### src/rtl/regfile_host_ctrl_pkg.sv
// Shared types and helpers for the word-serial register-file host controller.
package regfile_host_pkg;

    typedef enum logic [2:0] {
        IDLE,
        RD_LOAD,
        RD_SEND,
        WR_FILL,
        WR_COMMIT
    } ctrlState_t;

    // Header fields are positioned relative to the word MSB: op at WORD_W-1, reg select at WORD_W-2 downward.
    localparam int unsigned HDR_OP_OFS  = 1;
    localparam int unsigned HDR_SEL_OFS = 2;

    localparam int unsigned LEN_TABLE_MAX_W = 4096;

    // Words per register for entry regIdx: zero reads as one, oversize entries saturate at maxLen.
    function automatic int unsigned len_lookup(
        input logic [LEN_TABLE_MAX_W-1:0] lenTable,
        input int unsigned                regIdx,
        input int unsigned                cntW,
        input int unsigned                maxLen
    );
        int unsigned entry;
        entry = 0;
        for (int unsigned b = 0; b < 32; b++) begin
            if (b < cntW) begin
                entry[b] = lenTable[regIdx*cntW + b];
            end
        end
        if (entry == 0) begin
            return 1;
        end
        if (entry > maxLen) begin
            return maxLen;
        end
        return entry;
    endfunction

endpackage

### src/rtl/regfile_host_ctrl_if.sv
// Host-side valid/ready channels: header/payload words in, read words out.
interface regfile_host_ctrl_if #(
    parameter int WORD_W = 32
);
    logic              in_valid;
    logic              in_ready;
    logic [WORD_W-1:0] in_data;
    logic              out_valid;
    logic              out_ready;
    logic [WORD_W-1:0] out_data;
    logic              out_last;

    modport master (
        output in_valid, in_data, out_ready,
        input  in_ready, out_valid, out_data, out_last
    );

    modport slave (
        input  in_valid, in_data, out_ready,
        output in_ready, out_valid, out_data, out_last
    );
endinterface

### src/rtl/regfile_host_ctrl_word_shadow_buf.sv
// REG_W shadow register built from WORD_W slices: clear, full snapshot, single-word load, word-select read.
module word_shadow_buf import regfile_host_pkg::*; #(
    parameter int WORD_W = 32,
    parameter int REG_W  = 256,
    parameter int IDX_W  = 3
) (
    input  logic              clock,
    input  logic              reset_n,
    input  logic              clear,
    input  logic              snapEn,
    input  logic [REG_W-1:0]  snapData,
    input  logic              wordWe,
    input  logic [IDX_W-1:0]  wordIdx,
    input  logic [WORD_W-1:0] wordIn,
    output logic [REG_W-1:0]  shadow,
    output logic [WORD_W-1:0] wordOut
);
    localparam int NWORDS = REG_W / WORD_W;

    for (genvar gi = 0; gi < NWORDS; gi++) begin : gWord
        logic [WORD_W-1:0] wordReg;

        // Clear wins over snapshot, snapshot over a single-word load.
        always_ff @(posedge clock or negedge reset_n) begin
            if (!reset_n) begin
                wordReg <= '0;
            end else if (clear) begin
                wordReg <= '0;
            end else if (snapEn) begin
                wordReg <= snapData[gi*WORD_W +: WORD_W];
            end else if (wordWe && (wordIdx == IDX_W'(gi))) begin
                wordReg <= wordIn;
            end
        end

        assign shadow[gi*WORD_W +: WORD_W] = wordReg;
    end

    assign wordOut = shadow[wordIdx*WORD_W +: WORD_W];

endmodule

### src/rtl/regfile_host_ctrl.sv
// Word-serial host front end for the coprocessor register file (header decode, read streaming, write assembly).
// Optional abort input is enabled by defining REGFILE_HOST_CTRL_ABORT_EN.
module regfile_host_ctrl import regfile_host_pkg::*; #(
    parameter int WORD_W   = 32,
    parameter int REG_W    = 256,
    parameter int NUM_REGS = 16,
    parameter int CNT_W    = 4,
    parameter logic [NUM_REGS*CNT_W-1:0] LEN_TABLE = {NUM_REGS{CNT_W'(REG_W/WORD_W)}},
    localparam int SEL_W   = (NUM_REGS > 1) ? $clog2(NUM_REGS) : 1
) (
    input  logic                clock,
    input  logic                reset_n,
    regfile_host_ctrl_if.slave  host,
`ifdef REGFILE_HOST_CTRL_ABORT_EN
    input  logic                abort,
`endif
    output logic [SEL_W-1:0]    dp_sel,
    output logic [NUM_REGS-1:0] dp_we,
    output logic [REG_W-1:0]    dp_wdata,
    input  logic [REG_W-1:0]    dp_rdata,
    output logic                busy
);
    localparam int WPR   = REG_W / WORD_W;
    localparam int IDX_W = (WPR > 1) ? $clog2(WPR) : 1;
    localparam logic [LEN_TABLE_MAX_W-1:0] LEN_TABLE_EXT = LEN_TABLE_MAX_W'(LEN_TABLE);

    // Burst lengths are stored as last word index so the counter compare needs no subtraction.
    logic [IDX_W-1:0] lastIdxTable [NUM_REGS];
    for (genvar gi = 0; gi < NUM_REGS; gi++) begin : gLen
        assign lastIdxTable[gi] = IDX_W'(len_lookup(LEN_TABLE_EXT, gi, CNT_W, WPR) - 1);
    end

    ctrlState_t       stateReg, stateNext;
    logic [IDX_W-1:0] kReg, kNext;
    logic [IDX_W-1:0] lastReg, lastNext;
    logic [SEL_W-1:0] selReg, selNext;

    logic             abortHit;
    logic             opWrite;
    logic [SEL_W-1:0] hdrSel;
    logic             hdrSelOk;
    logic             shadowClear, snapEn, wordWe, weEn, inReady, outValid;
    logic [WORD_W-1:0] wordOut;

`ifdef REGFILE_HOST_CTRL_ABORT_EN
    assign abortHit = abort;
`else
    assign abortHit = 1'b0;
`endif

    assign opWrite  = host.in_data[WORD_W-HDR_OP_OFS];
    assign hdrSel   = host.in_data[WORD_W-HDR_SEL_OFS -: SEL_W];
    assign hdrSelOk = int'(hdrSel) < NUM_REGS;

    always_ff @(posedge clock or negedge reset_n) begin
        if (!reset_n) begin
            stateReg <= IDLE;
            kReg     <= '0;
            lastReg  <= '0;
            selReg   <= '0;
        end else begin
            stateReg <= stateNext;
            kReg     <= kNext;
            lastReg  <= lastNext;
            selReg   <= selNext;
        end
    end

    always_comb begin
        stateNext   = stateReg;
        kNext       = kReg;
        lastNext    = lastReg;
        selNext     = selReg;
        shadowClear = 1'b0;
        snapEn      = 1'b0;
        wordWe      = 1'b0;
        weEn        = 1'b0;
        inReady     = 1'b0;
        outValid    = 1'b0;
        case (stateReg)
            IDLE: begin
                inReady = 1'b1;
                // An out-of-range select is consumed without leaving IDLE.
                if (host.in_valid && hdrSelOk) begin
                    selNext  = hdrSel;
                    lastNext = lastIdxTable[hdrSel];
                    kNext    = '0;
                    if (opWrite) begin
                        shadowClear = 1'b1;
                        stateNext   = WR_FILL;
                    end else begin
                        stateNext   = RD_LOAD;
                    end
                end
            end
            RD_LOAD: begin
                snapEn    = 1'b1;
                kNext     = '0;
                stateNext = RD_SEND;
            end
            RD_SEND: begin
                outValid = 1'b1;
                if (host.out_ready) begin
                    if (kReg == lastReg) begin
                        kNext     = '0;
                        stateNext = IDLE;
                    end else begin
                        kNext = kReg + IDX_W'(1);
                    end
                end
            end
            WR_FILL: begin
                inReady = 1'b1;
                if (host.in_valid) begin
                    wordWe = 1'b1;
                    if (kReg == lastReg) begin
                        kNext     = '0;
                        stateNext = WR_COMMIT;
                    end else begin
                        kNext = kReg + IDX_W'(1);
                    end
                end
            end
            WR_COMMIT: begin
                weEn      = 1'b1;
                stateNext = IDLE;
            end
            default: stateNext = IDLE;
        endcase
        // Abort overrides everything decided above, including a same-cycle handshake or commit.
        if (abortHit) begin
            stateNext   = IDLE;
            kNext       = '0;
            lastNext    = lastReg;
            selNext     = selReg;
            shadowClear = 1'b0;
            snapEn      = 1'b0;
            wordWe      = 1'b0;
            weEn        = 1'b0;
        end
    end

    word_shadow_buf #(
        .WORD_W (WORD_W),
        .REG_W  (REG_W),
        .IDX_W  (IDX_W)
    ) uShadow (
        .clock    (clock),
        .reset_n  (reset_n),
        .clear    (shadowClear),
        .snapEn   (snapEn),
        .snapData (dp_rdata),
        .wordWe   (wordWe),
        .wordIdx  (kReg),
        .wordIn   (host.in_data),
        .shadow   (dp_wdata),
        .wordOut  (wordOut)
    );

    assign host.in_ready  = inReady;
    assign host.out_valid = outValid;
    assign host.out_data  = wordOut;
    assign host.out_last  = outValid && (kReg == lastReg);
    assign dp_sel         = selReg;
    assign dp_we          = weEn ? (NUM_REGS'(1) << selReg) : '0;
    assign busy           = (stateReg != IDLE);

endmodule

### src/flat_wrapper.sv
// flat-port wrapper written by rule: the top's interface ports become plain ports
module regfile_host_ctrl_flat import regfile_host_pkg::*;
#(
    parameter int WORD_W   = 32,
    parameter int REG_W    = 256,
    parameter int NUM_REGS = 16,
    parameter int CNT_W    = 4,
    parameter logic [NUM_REGS*CNT_W-1:0] LEN_TABLE = {NUM_REGS{CNT_W'(REG_W/WORD_W)}},
    localparam int SEL_W   = (NUM_REGS > 1) ? $clog2(NUM_REGS) : 1
)
  (clock, reset_n, dp_sel, dp_we, dp_wdata, dp_rdata, busy, host_in_valid, host_in_data, host_out_ready, host_in_ready, host_out_valid, host_out_data, host_out_last);
  regfile_host_ctrl_if #(.WORD_W(WORD_W)) host_i ();
  input  logic clock;
  input  logic reset_n;
  output logic [SEL_W-1:0] dp_sel;
  output logic [NUM_REGS-1:0] dp_we;
  output logic [REG_W-1:0] dp_wdata;
  input  logic [REG_W-1:0] dp_rdata;
  output logic busy;
  input wire logic [$bits(host_i.in_valid)-1:0] host_in_valid;
  input wire logic [$bits(host_i.in_data)-1:0] host_in_data;
  input wire logic [$bits(host_i.out_ready)-1:0] host_out_ready;
  output wire logic [$bits(host_i.in_ready)-1:0] host_in_ready;
  output wire logic [$bits(host_i.out_valid)-1:0] host_out_valid;
  output wire logic [$bits(host_i.out_data)-1:0] host_out_data;
  output wire logic [$bits(host_i.out_last)-1:0] host_out_last;
  assign host_i.in_valid = host_in_valid;
  assign host_i.in_data = host_in_data;
  assign host_i.out_ready = host_out_ready;
  assign host_in_ready = host_i.in_ready;
  assign host_out_valid = host_i.out_valid;
  assign host_out_data = host_i.out_data;
  assign host_out_last = host_i.out_last;
  regfile_host_ctrl #(.WORD_W(WORD_W), .REG_W(REG_W), .NUM_REGS(NUM_REGS), .CNT_W(CNT_W), .LEN_TABLE(LEN_TABLE)) u_core (.clock(clock), .reset_n(reset_n), .host(host_i), .dp_sel(dp_sel), .dp_we(dp_we), .dp_wdata(dp_wdata), .dp_rdata(dp_rdata), .busy(busy));
endmodule
### config.mk
export PLATFORM = asap7
export DESIGN_NAME = regfile_host_ctrl_flat
export DESIGN_NICKNAME = d
export VERILOG_FILES = /design/src/rtl/regfile_host_ctrl_pkg.sv /design/src/rtl/regfile_host_ctrl_if.sv /design/src/rtl/regfile_host_ctrl_word_shadow_buf.sv /design/src/rtl/regfile_host_ctrl.sv /design/src/flat_wrapper.sv
export SDC_FILE = /design/constraint.sdc
export NUM_CORES = 1
export LEC_CHECK = 0
export BUFFER_PORTS_ARGS = -buffer_cell BUFx3_ASAP7_75t_R
export CORE_ASPECT_RATIO = 1.2
export CORE_MARGIN = 1
export CORE_UTILIZATION = 59
export CORNER = TC
export CTS_CLUSTER_DIAMETER = 30
export CTS_CLUSTER_SIZE = 24
export DETAILED_ROUTE_END_ITERATION = 10
export PLACE_DENSITY = 0.86
export SKIP_LAST_GASP = 1
export SLEW_MARGIN = 20
export SYNTH_ARGS = -nofsm -noshare
export SYNTH_HDL_FRONTEND = slang
export SYNTH_SLANG_ARGS = --single-unit
export TNS_END_PERCENT = 1
### constraint.sdc
# times in ps, capacitances in fF
create_clock -name clock -period 777 [get_ports clock]
set_clock_uncertainty 15 [all_clocks]
set_input_delay 155.4 -clock clock [delete_from_list [all_inputs] [get_ports clock]]
set_output_delay 155.4 -clock clock [all_outputs]
set_load 1 [all_outputs]
==> impl_summary.txt, run 1 <==
----------------------------------------------------
[Detailed routing]
  Via count ... 26600
  Routed wire length per instance ... 3.21 µm
  Vias/cell ... 8.62
  Total Wirelength ... 9920 µm
  Drt first-iter violations ... 910
  Antenna violation net count after detailed routing ... 0
  Number of iterations in the first detailed-routing pass ... 5
  Detailed-route DRC error count ... 0

[Cells and area]
  Design area ... 339 µm²
  Post-Route Utilization ... 73.0%
  Final instance count without filler cells ... 3089
  Fraction of final layout cells sized beyond drive strength 1 ... 42.1%
  Net count of the finished layout ... 3208
  P&R area growth vs syn ... 22.0%
  Number of antenna diodes ... 0
  Fill cell total of the finished layout ... 2430

[Setup path]
  Crit path launch ... u_core.kReg[0]
  Cells on worst reg2reg path ... 8
  Worst path arrival time ... 497 ps
  Worst endpoint required time ... 607 ps
  Kind of end point of the critical path ... primary output
  End of the critical path ... host_out_data[22]
  Worst r2r src ... u_core.stateReg[1]
  Register-to-register setup slack ... 212 ps
  Critical path fanouts, max ... 62
  Worst setup path category ... flop to primary output
  Startpoint type of the worst setup path ... flop
  R2r endpoint ... u_core.uShadow.gWord[4].wordReg[8]

[Floorplan]
  Core area ... 464 µm²
  Die width ... 21.8 µm
  Initial cell density of the core ... 59.9%
  Overall die height ... 25.8 µm
  # rows ... 87
  Count of pins on the block boundary ... 604
  Die ar. ... 562 µm²

[Global route]
  Global-route wire length before repair ... 14200 µm
  Overall overflow remaining after global route ... 0
  Maximum number of pins on one net before global-route repair ... 180
  Overall fraction of global-route tracks in use ... 20.2%
  Number of global-route vias before repair ... 23100

[Power and ir drop]
  Cell leakage power ... 260 nW
  Total power draw ... 3.12 mW
  Worst supply voltage drop on vdd ... 0.00461 V
  Power per cell area ... 9190 mW/mm²

[Yosys]
  Number of flip-flops and latches in the synthesized netlist ... 267
  Fraction of registers with async set or reset after synthesis ... 100%
  Cell variety after synth ... 37
  Sequential-to-total area share from yosys stat ... 36.4%
  Syn_area_per_cell ... 0.126 µm²
  Synthesis warning total ... 1
  Netlist area before placement ... 278 µm²
  Cell types with the largest area share after synthesis ... DFFASRHQNx1, AO21x1, OA211x2, NOR2x1, BUFx2
  Synthesized instance count ... 2206
  Area share of the leading cell type in the synthesized netlist ... 36.4%
  Dominant cell type by area after synthesis ... DFFASRHQNx1
  Dominant synthesized flop cell ... DFFASRHQNx1

[Clock network]
  Clock slew at reported path FFs ... 18 ps
  Root buffer cell ... BUFx8
  Clock insertion delay at the later pin of the skew report ... 84 ps
  Post-CTS Hold Buffers ... 0
  Number of buffers created by CTS ... 15
  CTS resizes ... 0
  H-tree lvl count ... 1
  Buffers inserted during post-CTS setup optimization ... 0
  Worst-case clock buffer depth ... 3
  CTS tree ... built
  TritonCTS Sinks ... 267

[STA]
  Hold Slack ... 48.2 ps
  Setup TNS ... 0 ps
  Fmax ... 1500 MHz
  Final slew viol count ... 0
  RSZ-0062 raised after global routing ... no
  Slew headroom ... 21.9%
  Transition at the pin with the smallest max-transition slack ... 250 ps
  Final critical-path required period ... 667 ps
  Minimum setup slack in the final design ... 110 ps
  Hold Violations, Final ... 0
  Final Cycle Share ... 85.9%
  Setup violations, final ... 0

[Placement]
  Last weighted congestion value of the routability-driven placer ... 0.651
  Post-placement worst setup slack ... 203 ps
  Number of placed instances, taps included ... 3061
  Number of buffer cells added on primary ports ... 603
  Placed Area ... 332 µm²
  Post-detail-place hpwl ... 7030 µm

[Flow run]
  Number of violations of the max-capacitance limit ... 0

[Run status]
  Result of the run ... finished clean

[Worst hold path]
  Type of the worst min-delay path ... flop to flop

----------------------------------------------------
critical path, stage by stage, from the launching register on:
cell	delay, ps
DFFASRHQNx1	70
BUFx3	70
INVx2	21
NAND2x1	92
BUFx6f	71
OA21x2	38
AOI21x1	12
BUFx3	21
cell usage in the layout, fill, tap and decap left out, drive strengths merged:
master and count:
TIEHI 267, CKINVDC 1, OA222 2, AO21 531, AO31 31, AOI211 3, BUF 673, AND5 3
AND4 32, NAND3 1, AO211 1, OR4 17, OR3 41, AND2 41, AOI21 26, OA21 98
AO222 1, INV 276, NAND2 41, NOR3 1, AO32 4, OAI21 23, OR2 4, AOI22 5
DFFASRHQN 267, NOR2 222, AND3 28, OA211 270, OR5 4, AOI221 1
cells in the mapped netlist, types with 2 or more instances:
cell type,instances
AO21x2,100
OAI21x1,23
NOR2x1,222
AO21x1,431
AND4x1,32
OA222x2,2
BUFx6f,10
OR3x1,41
INVx1,274
AND5x1,2
OA211x2,270
OA21x2,98
BUFx12f,12
AO31x2,31
BUFx2,180
DFFASRHQNx1,267
AOI21x1,26
OR5x1,4
AO32x1,4
BUFx3,28
OR4x1,17
OR2x2,4
AOI22x1,5
AOI211x1,3
AND2x2,41
NAND2x1,41
AND3x1,28
sequential cells by signal, indices dropped and copies added, names as in the netlist:
signal / count
u_core.uShadow.gWord.wordReg: 256
u_core.dp_sel: 4
u_core.stateReg: 3
u_core.kReg: 3
u_core.lastReg: 1
worst min path at each step:
stage,cells after the start,from,slack [ps],to
2_1_floorplan,1,u_core.lastReg[1],42,u_core.lastReg[1]
3_3_place_gp,1,u_core.lastReg[1],45,u_core.lastReg[1]
3_5_place_dp,1,u_core.lastReg[1],47,u_core.lastReg[1]
4_1_cts,1,u_core.lastReg[1],47,u_core.lastReg[1]
5_1_grt,1,u_core.lastReg[1],51,u_core.lastReg[1]
6_report,1,u_core.lastReg[1],48,u_core.lastReg[1]
layer usage:
metal	wire, µm	vias to the layer above	track usage (%)
M1	-	8775	-
M2	2780	13800	45.2
M3	4480	3535	38.3
M4	2130	514	10.2
M5	519	16	6.28
M6	6	2	0
M7	0	-	0
cells by family (layout without fill, tap and decap cells):
kind of cell | count (synthesis) | count (layout) | share of synthesized area [%]
buffers and inverters | 507 | 950 | 11.7
and+or+nand+nor | 435 | 435 | 14.1
DFF | 267 | 267 | 36.4
AOI/OAI and AO/OA | 996 | 996 | 37.8
other | 1 | 267 | 0.0157
area by class of cell:
| class | instances | area, µm² | share of cell area [%] |
|---|---|---|---|
| clock buffers | 15 | 4.37 | 1.29 |
| clock inverters | 1 | 0.437 | 0.129 |
| inverters | 276 | 12.1 | 3.58 |
| multi-input cells | 1431 | 144 | 42.6 |
| flip-flops and latches | 267 | 101 | 29.8 |
| well taps | 174 | 5.07 | 1.50 |
| tie cells | 267 | 11.7 | 3.44 |
| repair buffers | 658 | 59.9 | 17.7 |
report_power, final:
part	switching, mW	leakage (nW)	internal, mW
sequential	0.199	44.0	0.644
combinational	0.928	209	1.08
clock	0.144	7.27	0.122
(Power assumes the default switching activity.)
==> inputs of run 2 (changes only) <==
Settings changed: ABC_AREA from default to 1, CORE_UTILIZATION 59 to 61.
==> impl_summary.txt, run 2 <==
----------------------------------------------------
[Run status]
  Result of the run ... finished clean (unchanged)

[Cells and area]
  Final instance count without filler cells ... 3587 (was 3089)
  Max reg flops ... 256 (unchanged)
  Largest register by flop count ... u_core.uShadow.gWord.wordReg (unchanged)
  Fraction of final layout cells sized beyond drive strength 1 ... 20.6% (was 42.1%)
  Net count of the finished layout ... 3690 (was 3208)
  Number of antenna diodes ... 0 (unchanged)
  Commonest cells after routing, fill and taps aside ... BUFx3, INVx1, NOR2x1 (was BUFx3, AO21x1, INVx1)
  P&R area growth vs syn ... 19.3% (was 22.0%)
  Most common cell after layout, fill and taps aside ... BUFx3 (unchanged)
  Design area ... 405 µm² (was 339 µm²)

[Yosys]
  Library cell with the highest instance count after synthesis ... INVx1 (was AO21x1)
  Number of flip-flops and latches in the synthesized netlist ... 267 (unchanged)
  Sequential-to-total area share from yosys stat ... 29.8% (was 36.4%)
  Syn_area_per_cell ... 0.127 µm² (was 0.126 µm²)
  Share of synthesized cell area in and, or, nand and nor gates ... 38.1% (was 14.1%)
  Netlist area before placement ... 340 µm² (was 278 µm²)
  Fraction of the mapped netlist area in compound gates ... 19.9% (was 37.8%)
  Cell variety after synth ... 26 (was 37)
  Dominant combinational cell family by area after synthesis ... simple AND/OR/NAND/NOR gates (was compound AO/OA/AOI/OAI gates)
  Synthesized instance count ... 2678 (was 2206)
  Adder and majority gate portion of the synthesized area ... 0% (unchanged)
  Fraction of registers with async set or reset after synthesis ... 100% (unchanged)
  Synthesis warning total ... 1 (unchanged)
  XOR/XNOR Fraction of Synth Area ... 0% (unchanged)
  Cell types with the largest area share after synthesis ... DFFASRHQNx1, NAND3x1, OAI21x1, NOR2x1, NOR3x1 (was DFFASRHQNx1, AO21x1, OA211x2, NOR2x1, BUFx2)
  Dominant cell type by area after synthesis ... DFFASRHQNx1 (unchanged)
  Dominant synthesized flop cell ... DFFASRHQNx1 (unchanged)
  Most used standard cells in the synthesized netlist ... INVx1, NOR2x1, OAI21x1, NAND2x1, DFFASRHQNx1 (was AO21x1, INVx1, OA211x2, DFFASRHQNx1, NOR2x1)
  Area share of the leading cell type in the synthesized netlist ... 29.8% (was 36.4%)

[Clock network]
  Clock slew at reported path FFs ... 18 ps (about the same)
  Number of buffers created by CTS ... 15 (unchanged)
  Clock insertion delay at the later pin of the skew report ... 86 ps (was 84 ps)
  TritonCTS Sinks ... 267 (unchanged)
  Post-CTS Hold Buffers ... 0 (unchanged)
  H-tree lvl count ... 1 (unchanged)
  CTS tree ... built (unchanged)
  Root buffer cell ... BUFx8 (unchanged)
  Buffers inserted during post-CTS setup optimization ... 0 (unchanged)
  Worst-case clock buffer depth ... 3 (unchanged)
  CTS resizes ... 0 (unchanged)

[Setup path]
  Startpoint type of the worst setup path ... flop (unchanged)
  Kind of end point of the critical path ... flop (was primary output)
  Crit path launch ... u_core.stateReg[2] (was u_core.kReg[0])
  Cells on worst reg2reg path ... 10 (was 8)
  Worst setup path category ... flop to flop (was flop to primary output)
  Number of buffer and inverter stages on the critical path ... 5 (was 4)
  Critical path, cell by cell ... NAND2x1 -> BUFx3 -> NOR2x2 -> AOI21x1 -> INVx8 -> BUFx24 -> BUFx24 -> BUFx6f -> OAI21x1 -> NAND2x1 (was BUFx3 -> INVx2 -> NAND2x1 -> BUFx6f -> OA21x2 -> AOI21x1 -> BUFx3)
  Stage delay of the slowest cell on the critical path ... 107 ps (was 92 ps)
  Worst path arrival time ... 767 ps (was 497 ps)
  Register-to-register setup slack ... 71 ps (was 212 ps)
  Cell family with most CP delay ... buffers and inverters (unchanged)
  R2r endpoint ... u_core.uShadow.gWord[6].wordReg[27] (was u_core.uShadow.gWord[4].wordReg[8])
  Worst endpoint required time ... 838 ps (was 607 ps)
  Cell at the slowest stage of the critical path ... DFFASRHQNx1 (was NAND2x1)
  Worst r2r src ... u_core.stateReg[2] (was u_core.stateReg[1])
  Critical path fanouts, max ... 49 (was 62)

[Placement]
  Number of placed instances, taps included ... 3563 (was 3061)
  Post-placement worst setup slack ... 179 ps (was 203 ps)
  Post-detail-place hpwl ... 8120 µm (was 7030 µm)
  Number of buffer cells added on primary ports ... 603 (unchanged)
  Last weighted congestion value of the routability-driven placer ... 0.635 (was 0.651)
  Placed Area ... 397 µm² (was 332 µm²)

[Power and ir drop]
  Switching power of the nets ... 1.83 mW (was 1.27 mW)
  Part of the power in combinational logic ... 71.8% (was 64.4%)
  Cell leakage power ... 280 nW (was 260 nW)
  Net switching fraction of the power ... 51.6% (was 40.8%)
  Power per cell area ... 8740 mW/mm² (was 9190 mW/mm²)
  Clock network power share ... 7.6% (was 8.6%)
  Sequential fraction of design power ... 20.6% (was 27.0%)
  Internal ... 1.72 mW (was 1.85 mW)
  Worst supply voltage drop on vdd ... 0.00699 V (was 0.00461 V)

[Detailed routing]
  Number of iterations in the first detailed-routing pass ... 6 (was 5)
  Total Wirelength ... 10900 µm (was 9920 µm)
  Detailed-route DRC error count ... 0 (unchanged)
  Drt first-iter violations ... 748 (was 910)
  Routed wire length per instance ... 3.03 µm (was 3.21 µm)
  Vias/cell ... 7.80 (was 8.62)
  Antenna violation net count after detailed routing ... 0 (unchanged)
  Via count ... 28000 (was 26600)

[Global route]
  Number of global-route vias before repair ... 25400 (was 23100)
  Global-route wire length before repair ... 15600 µm (was 14200 µm)
  Overall overflow remaining after global route ... 0 (unchanged)
  Maximum number of pins on one net before global-route repair ... 120 (was 180)
  Overall fraction of global-route tracks in use ... 19.4% (was 20.2%)

[Floorplan]
  Die width ... 23.5 µm (was 21.8 µm)
  Core area ... 551 µm² (was 464 µm²)
  Count of pins on the block boundary ... 604 (unchanged)
  # rows ... 95 (was 87)
  Overall die height ... 27.8 µm (was 25.8 µm)
  Die ar. ... 655 µm² (was 562 µm²)
  Initial cell density of the core ... 61.6% (was 59.9%)

[Flow run]
  Number of violations of the max-capacitance limit ... 0 (unchanged)

[STA]
  Slew headroom ... 9.41% (was 21.9%)
  Final Cycle Share ... 90.9% (was 85.9%)
  Hold Violations, Final ... 0 (unchanged)
  Setup TNS ... 0 ps (unchanged)
  Final critical-path required period ... 706 ps (was 667 ps)
  Setup violations, final ... 0 (unchanged)
  RSZ-0062 raised after global routing ... no (unchanged)
  Transition at the pin with the smallest max-transition slack ... 290 ps (was 250 ps)
  Final slew viol count ... 0 (unchanged)
  Fmax ... 1420 MHz (was 1500 MHz)
  Minimum setup slack in the final design ... 70.8 ps (was 110 ps)

[Worst hold path]
  Hold worst-path end ... u_core.uShadow.gWord[6].wordReg[18] (was u_core.lastReg[1])
  Min-Delay Startpoint ... u_core.uShadow.gWord[6].wordReg[18] (was u_core.lastReg[1])
  Type of the worst min-delay path ... flop to flop (unchanged)
  Cell depth of the worst hold path ... 3 (was 1)

----------------------------------------------------
## run 2: changes by cell type after synthesis, moves of 50 or more
cell,before,now
NOR3x1,1,169
NAND2x1,41,297
OA211x2,270,0
AO21x2,100,0
NAND3x1,1,260
BUFx2,180,130
OAI21x1,23,324
AO22x1,0,128
INVx1,274,498
AO21x1,431,101
NOR2x1,222,335
OA21x2,98,1
## run 2: through the flow
step	power [mW]	utilization, %	hold WS (ps)
final	3.54	73.5	62.6
after floorplan	2.61	-	57.8
after CTS	3.47	72.9	61.9
after detailed placement	3.20	72.0	61.8
after global placement	3.16	71.7	61.7
after global routing	3.64	73.5	64.5
## run 2: worst max-delay path by stage
stage / cells past startpoint / endpoint / slack (ps)
5_1_grt: 10 / u_core.uShadow.gWord[6].wordReg[27] / 76
3_5_place_dp: 8 / u_core.uShadow.gWord[6].wordReg[28] / 179
4_1_cts: 7 / host_out_data[11] / 131
6_report: 10 / u_core.uShadow.gWord[6].wordReg[27] / 71
2_1_floorplan: 7 / host_out_data[10] / 342
3_3_place_gp: 8 / u_core.uShadow.gWord[5].wordReg[30] / 185
## run 2: metal layers
metal  routed length (µm)  vias to the layer above  GRT usage, %
M7                      5                        -        0.0940
M6                      0                        3             0
M5                    626                        3          6.34
M4                   1760                      435          6.82
M3                   5560                     2889          42.1
M2                   2920                    15000          39.4
M1                      -                     9667             -
## run 2: worst register-to-register path, stage by stage, from the launching register on
cell	delay, ps
DFFASRHQNx1	107
NAND2x1	42
BUFx3	82
NOR2x2	42
AOI21x1	77
INVx8	42
BUFx24	54
BUFx24	101
BUFx6f	98
OAI21x1	27
NAND2x1	12
## run 2: cell families (layout without fill, tap and decap cells)
| logic type | Yosys count | after routing |
|---|---|---|
| compound gates | 590 | 590 |
| other cells | 1 | 267 |
| flops | 267 | 267 |
| simple gates | 1100 | 1100 |
| buf+inv | 720 | 1173 |
## run 2: final cells by class
cell class	count	area [µm²]
repair buffers	656	62.7
tie cells	267	11.7
multi-input cells	1690	197
clock buffers	15	4.37
inverters	501	22.1
flip-flops and latches	267	101
well taps	190	5.54
fillers	2841	146
clock inverters	1	0.437
## run 2: power by group through the flow
| stage | combinational (mW) | sequential, mW | clock [mW] |
|---|---|---|---|
| 2_1_floorplan | 1.89 | 0.720 | 0 |
| 3_3_place_gp | 2.42 | 0.737 | 0 |
| 3_5_place_dp | 2.46 | 0.742 | 0 |
| 4_1_cts | 2.47 | 0.732 | 0.265 |
| 5_1_grt | 2.62 | 0.739 | 0.276 |
| 6_report | 2.54 | 0.731 | 0.269 |
